File: config.mk
export PLATFORM = asap7
export DESIGN_NAME = fabric_config_loader
export DESIGN_NICKNAME = d
export VERILOG_FILES = /design/src/rtl/fabric_cfg_pkg.sv /design/src/rtl/cfg_shadow_reg.sv /design/src/rtl/fabric_config_loader.sv
export SDC_FILE = /design/constraint.sdc
export NUM_CORES = 2
export LEC_CHECK = 0
export ABC_AREA = 1
export BUFFER_PORTS_ARGS = -buffer_cell BUFx2_ASAP7_75t_R
export CORE_ASPECT_RATIO = 0.7
export CORE_MARGIN = 0.5
export CORE_UTILIZATION = 53
export CORNER = WC
export CTS_CLUSTER_DIAMETER = 25
export CTS_CLUSTER_SIZE = 16
export DETAILED_ROUTE_END_ITERATION = 12
export GPL_ROUTABILITY_DRIVEN = 0
export PLACE_DENSITY_LB_ADDON = 0.08
export SLEW_MARGIN = 20
export SYNTH_ARGS = -nofsm -noshare
export SYNTH_HDL_FRONTEND = slang
export SYNTH_SLANG_ARGS = --single-unit
File: constraint.sdc
# times in ps, capacitances in fF
create_clock -name clk -period 21330 [get_ports clk]
set_input_delay 2133 -clock clk [delete_from_list [all_inputs] [get_ports clk]]
set_output_delay 2133 -clock clk [all_outputs]
set_load 2 [all_outputs]
File: src/rtl/fabric_cfg_pkg.sv
// Shared constants, field map and FSM state type for the fabric configuration loader.
package fabric_cfg_pkg;

  localparam int unsigned CFG_BITS    = 871;
  localparam int unsigned CFG_BYTES   = (CFG_BITS + 7) / 8;
  localparam int unsigned SHADOW_BITS = CFG_BYTES * 8;
  localparam int unsigned IDX_W       = $clog2(CFG_BYTES);

  localparam logic [7:0]  SYNC_BYTE   = 8'hA5;
  localparam int unsigned TIMEOUT     = 1024;
  localparam int unsigned TMO_W       = $clog2(TIMEOUT + 1);

  localparam int unsigned BLE_LSB = 0;   localparam int unsigned BLE_W = 9;
  localparam int unsigned IO_LSB  = 9;   localparam int unsigned IO_W  = 4;
  localparam int unsigned LUT_LSB = 13;  localparam int unsigned LUT_W = 144;
  localparam int unsigned SB_LSB  = 157; localparam int unsigned SB_W  = 240;
  localparam int unsigned CB_LSB  = 397; localparam int unsigned CB_W  = 420;
  localparam int unsigned SDB_LSB = 817; localparam int unsigned SDB_W = 36;
  localparam int unsigned SD_LSB  = 853; localparam int unsigned SD_W  = 18;

  typedef enum logic [1:0] {
    IDLE,
    LOAD,
    CHECK,
    COMMIT
  } state_e;

endpackage

File: src/rtl/cfg_shadow_reg.sv
// Byte-addressed shadow register collecting the payload, with a running XOR of written bytes.
module cfg_shadow_reg
  import fabric_cfg_pkg::*;
(
  input  logic                   clk,
  input  logic                   rst,
  input  logic                   clr_i,
  input  logic                   we_i,
  input  logic [IDX_W-1:0]       idx_i,
  input  logic [7:0]             data_i,
  output logic [SHADOW_BITS-1:0] shadow_o,
  output logic [7:0]             xor_o
);

  logic [SHADOW_BITS-1:0] shadow_q;
  logic [7:0]             xor_q;

  always_ff @(posedge clk or posedge rst) begin
    if (rst) begin
      shadow_q <= '0;
      xor_q    <= '0;
    end else if (clr_i) begin
      xor_q <= '0;
    end else if (we_i) begin
      shadow_q[{idx_i, 3'b000} +: 8] <= data_i;
      xor_q                          <= xor_q ^ data_i;
    end
  end

  assign shadow_o = shadow_q;
  assign xor_o    = xor_q;

endmodule

File: src/rtl/fabric_config_loader.sv
// Framed bitstream loader: SYNC, payload into shadow, XOR check, atomic commit to active config.
module fabric_config_loader
  import fabric_cfg_pkg::*;
(
  input  logic          clk,
  input  logic          reset,
  input  logic [7:0]    cfg_byte,
  input  logic          cfg_valid,
  output logic          cfg_ready,
  output logic [8:0]    BLE_dff_select,
  output logic [3:0]    IO_sel,
  output logic [143:0]  LUT_in,
  output logic [239:0]  SB_in,
  output logic [419:0]  CB_in,
  output logic [35:0]   sel_direction_BLEout,
  output logic [17:0]   sel_direction,
  output logic          fabric_reset,
  output logic          cfg_done,
  output logic          cfg_error
);

  state_e                 state_q, state_d;
  logic [IDX_W-1:0]       cnt_q, cnt_d;
  logic [TMO_W-1:0]       tmo_q, tmo_d;
  logic                   err_q, err_d;
  logic                   done_q, done_d;
  logic                   frst_q, frst_d;
  logic [CFG_BITS-1:0]    active_q, active_d;
  logic                   sh_clr, sh_we;
  logic [SHADOW_BITS-1:0] shadow;
  logic [7:0]             run_xor;
  logic                   xfer;
  logic                   pad_unused;

  cfg_shadow_reg u_shadow (
    .clk      (clk),
    .rst      (reset),
    .clr_i    (sh_clr),
    .we_i     (sh_we),
    .idx_i    (cnt_q),
    .data_i   (cfg_byte),
    .shadow_o (shadow),
    .xor_o    (run_xor)
  );

  assign pad_unused = shadow[SHADOW_BITS-1];
  assign xfer       = cfg_valid && cfg_ready;

  always_comb begin
    state_d   = state_q;
    cnt_d     = cnt_q;
    tmo_d     = tmo_q;
    err_d     = err_q;
    done_d    = done_q;
    // Held high until the first commit, then only the one-cycle commit pulse.
    frst_d    = done_q ? 1'b0 : frst_q;
    active_d  = active_q;
    cfg_ready = 1'b1;
    sh_clr    = 1'b0;
    sh_we     = 1'b0;
    unique case (state_q)
      IDLE: begin
        if (xfer && cfg_byte == SYNC_BYTE) begin
          sh_clr  = 1'b1;
          cnt_d   = '0;
          tmo_d   = '0;
          err_d   = 1'b0;
          state_d = LOAD;
        end
      end
      LOAD: begin
        if (xfer) begin
          sh_we = 1'b1;
          tmo_d = '0;
          cnt_d = cnt_q + 1'b1;
          if (cnt_q == IDX_W'(CFG_BYTES - 1)) state_d = CHECK;
        end else if (tmo_q == TMO_W'(TIMEOUT - 1)) begin
          err_d   = 1'b1;
          state_d = IDLE;
        end else begin
          tmo_d = tmo_q + 1'b1;
        end
      end
      CHECK: begin
        if (xfer) begin
          tmo_d = '0;
          if (cfg_byte == run_xor) begin
            state_d = COMMIT;
          end else begin
            err_d   = 1'b1;
            state_d = IDLE;
          end
        end else if (tmo_q == TMO_W'(TIMEOUT - 1)) begin
          err_d   = 1'b1;
          state_d = IDLE;
        end else begin
          tmo_d = tmo_q + 1'b1;
        end
      end
      COMMIT: begin
        cfg_ready = 1'b0;
        active_d  = shadow[CFG_BITS-1:0];
        done_d    = 1'b1;
        frst_d    = 1'b1;
        state_d   = IDLE;
      end
      default: state_d = IDLE;
    endcase
  end

  always_ff @(posedge clk or posedge reset) begin
    if (reset) begin
      state_q  <= IDLE;
      cnt_q    <= '0;
      tmo_q    <= '0;
      err_q    <= 1'b0;
      done_q   <= 1'b0;
      frst_q   <= 1'b1;
      active_q <= '0;
    end else begin
      state_q  <= state_d;
      cnt_q    <= cnt_d;
      tmo_q    <= tmo_d;
      err_q    <= err_d;
      done_q   <= done_d;
      frst_q   <= frst_d;
      active_q <= active_d;
    end
  end

  assign BLE_dff_select       = active_q[BLE_LSB +: BLE_W];
  assign IO_sel               = active_q[IO_LSB  +: IO_W];
  assign LUT_in               = active_q[LUT_LSB +: LUT_W];
  assign SB_in                = active_q[SB_LSB  +: SB_W];
  assign CB_in                = active_q[CB_LSB  +: CB_W];
  assign sel_direction_BLEout = active_q[SDB_LSB +: SDB_W];
  assign sel_direction        = active_q[SD_LSB  +: SD_W];
  assign fabric_reset         = frst_q;
  assign cfg_done             = done_q;
  assign cfg_error            = err_q;

endmodule

==> impl_metrics.tcl <==
set metrics [dict create \
    wl_m3_um 15550 \
    max_cap_viol_count 0 \
    cts_sinks 1773 \
    vdd_drop_max_v 0.0001100 \
    io_buffers 885 \
    finalSetupViolations 0 \
    wl_m2_um 11550 \
    die_height_um 40.90 \
    grt_pass1_wl_um 47400 \
    cts_resized 0 \
    clk_path_buf_depth 3 \
    share_comb_of_total_power 0.337 \
    hold_buffers 0 \
    final_cells 11190 \
    yosys_register_bits 1773 \
    ant_nets 0 \
    num_rows 147 \
    grt-ovfl-total 0 \
    post-route-period-util 0.1370 \
    finalCriticalPeriod_ps 2922 \
    seq_area_frac_synth 0.5576 \
    grt_pass1_vias 71460 \
    clkLatencyLatePin_ps 149 \
    vias_per_cell 7.612 \
    synth_cells 8202 \
    avgSynthCellArea_um2 0.1469 \
    post-dp-hpwl_um 24460 \
    synth_compound_area_frac 0.1975 \
    synth_area_leaders "DFFASRHQNx1, OAI21x1, NOR2x1" \
    arrival_ps 3021 \
    syn_to_final_growth_pct 16.83 \
    relSlewSlack 0.1751 \
    max_freq_mhz 342.3 \
    crit_path_start_kind "input port" \
    p_leak_nw 15170 \
    yosysWarnings 1 \
    die_w_um 58.00 \
    pwr-share-clk 0.358 \
    dp_cells 11030 \
    yosys.area_share.simple 0.1525 \
    outcome "finished clean" \
    synthAdderAreaFrac 0 \
    cp_max_fo 58 \
    hold_path.class "flip-flop to flip-flop" \
    final_hold_viol_count 0 \
    netlist_area_um2 1205 \
    critPathKind "input port to flip-flop" \
    multiInputGateArea_um2 424.1 \
    yosys_most_used_dff "DFFASRHQNx1" \
    seq_area_um2 672.1 \
    antenna_cells 0 \
    cts-root-buf "BUFx16f" \
    dieArea_um2 2372 \
    io_pins 886 \
    rsz0062_at_grt "false" \
    cts_buffers 120 \
    path_cells "BUFx2 -> AND3x1 -> INVx1 -> NOR3x2 -> NAND2x1 -> BUFx5 -> BUFx5 -> BUFx16f -> BUFx16f -> OAI21x1 -> OAI21x1" \
    fp.coreArea_um2 2259 \
    power_frac_seq 0.305 \
    synth_top_area_share 0.5576 \
    final_nets 10750 \
    wl_m4_um 5754 \
    grt_usage 0.1668 \
    max_stage_delay_ps 145 \
    yosysUniqueCellTypes 33 \
    routed_wl_um 33700 \
    critical-path-top-delay-family "buffers and inverters" \
    yosys.area.top_type "DFFASRHQNx1" \
    cts_setup_buffers 0 \
    wire_per_inst_um 3.012 \
    switching_power_w 0.00007456 \
    synthTopCellsByCount "DFFASRHQNx1, INVx1, OAI21x1, NOR2x1, AO21x1" \
    clk_pin_slew_ps 19 \
    drive_gt1_frac 0.1300 \
    cp_slowest_cell "BUFx5" \
    num_vias 85170 \
    first_pass_iters 6 \
    synth.most_common_cell "DFFASRHQNx1" \
    drc_errors 0 \
    synth_comb_area_leader "compound AO/OA/AOI/OAI gates" \
    p_int_w 0.0001188 \
    fillers 12010 \
    htreeDepth 3 \
    grt_max_degree 94 \
    cp-end-kind "flip-flop" \
    drt_iter0_drc 2422 \
    path_buf_inv 6 \
    switching_share 0.3575 \
    synth_xor_area_frac 0.001863 \
    async_reset_ff_frac 1.000 \
    fin_skew_ps 16.03 \
    tightest_slew_ps 264.0 \
    initial_utilization 0.5335 \
    tns_ps 0 \
    p_per_area_nw_per_um2 148.1 \
    drv_slew 0 \
    worstPathRequired_ps 21429 \
    cts_tree "built" \
]
-- power by group through the flow --
stage | clock network [W] | registers (W) | logic, W
2_1_floorplan | 0 | 0.0000664 | 0.0000529
3_3_place_gp | 0 | 0.0000646 | 0.0000674
6_report | 0.0000747 | 0.0000637 | 0.0000702
4_1_cts | 0.0000746 | 0.0000637 | 0.0000680
3_5_place_dp | 0 | 0.0000647 | 0.0000678
5_1_grt | 0.0000771 | 0.0000639 | 0.0000722
-- kinds of logic after synthesis --
group,Yosys count
xor+xnor,14
buf+inv,2184
other cells,1
flops,1773
simple gates,1945
compound gates,2285
-- cells in the final DEF, fill, tap and decap left out, types with 3 or more instances in the layout --
| cell type | n |
|---|---|
| AND2x2 | 75 |
| AND3x1 | 39 |
| AND5x1 | 9 |
| AO21x1 | 975 |
| AO22x1 | 6 |
| AOI21x1 | 123 |
| BUFx10 | 5 |
| BUFx16f | 17 |
| BUFx2 | 943 |
| BUFx24 | 126 |
| BUFx3 | 28 |
| BUFx4f | 15 |
| BUFx5 | 43 |
| BUFx6f | 27 |
| DFFASRHQNx1 | 1773 |
| INVx1 | 1724 |
| INVx2 | 11 |
| INVx3 | 5 |
| INVx4 | 8 |
| NAND2x1 | 551 |
| NAND2x2 | 33 |
| NAND3x1 | 125 |
| NOR2x1 | 1061 |
| NOR3x1 | 27 |
| OA21x2 | 34 |
| OAI21x1 | 1135 |
| OAI22x1 | 11 |
| OR2x2 | 7 |
| OR3x1 | 11 |
| OR5x1 | 3 |
| TIEHIx1 | 1773 |
| XNOR2x2 | 6 |
| XOR2x2 | 8 |
-- metal layers --
layer,track usage,part of all wire,up-vias
M2,0.4222,0.34,48330
M7,0,0,-
M3,0.3159,0.46,7674
M5,0.02386,0.024,22
M4,0.06834,0.17,873
M1,-,-,28270
M6,0,0.00068,0
-- per-stage QoR --
step | power [W] | instance area (um^2) | hold slack, ps | utilization | setup WS [ps]
detailed placement | 0.0001325 | 1345 | 85.41 | 0.5956 | 18305
global placement | 0.0001320 | 1342 | 85.32 | 0.5939 | 18318
global route | 0.0002131 | 1408 | 88.27 | 0.6233 | 18402
floorplan | 0.0001193 | 1283 | 80.79 | - | 8486
finish | 0.0002085 | 1408 | 85.91 | 0.6233 | 18408
CTS | 0.0002063 | 1401 | 84.99 | 0.6202 | 18463
-- path summary, 6_finish.rpt --
path / endpoint / depth (start not counted) / start / slack [ps]
setup / recovery: u_shadow.shadow_o[482]$_DFFE_PP0P_ / 11 / cfg_valid / 18408
hold / removal: u_shadow.shadow_o[270]$_DFFE_PP0P_ / 1 / u_shadow.shadow_o[270]$_DFFE_PP0P_ / 86
setup reg to reg: u_shadow.shadow_o[482]$_DFFE_PP0P_ / 13 / cnt_q[4]$_DFFE_PP0P_ / 20005
hold reg to reg: u_shadow.shadow_o[270]$_DFFE_PP0P_ / 1 / u_shadow.shadow_o[270]$_DFFE_PP0P_ / 86
max in group asynchronous: u_shadow.shadow_o[647]$_DFFE_PP0P_ / 9 / reset / 18472
min in group asynchronous: active_q[119]$_DFFE_PP0P_ / 2 / reset / 2026
-- worst reg2reg max path: stages (launching register included) --
cell         delay (ps)
DFFASRHQNx1          79
BUFx2               101
INVx2               119
NOR3x1              102
NAND2x2              77
NAND2x2             139
INVx3               101
NAND2x1             136
BUFx5               148
BUFx5               106
BUFx16f              52
BUFx16f              60
OAI21x1              39
OAI21x1              19
-- layout make-up --
| type | count | area share |
|---|---|---|
| clock buffer | 127 | 0.03920 |
| inverter | 1749 | 0.05485 |
| timing repair buffer | 1078 | 0.06288 |
| multi-input combinational | 4244 | 0.3012 |
| sequential | 1773 | 0.4773 |
| tie | 1773 | 0.05508 |
| clock inverter | 1 | 0.0002692 |
| tap | 443 | 0.009174 |
-- state kept, by name, summed over array words and instances, names as in the netlist --
signal and count:
active_q 871, u_shadow.shadow_o 871, tmo_q 11, u_shadow.xor_o 8, cnt_q 7, state_q 2
cfg_done 1, cfg_error 1, fabric_reset 1
(Power assumes the default switching activity.)
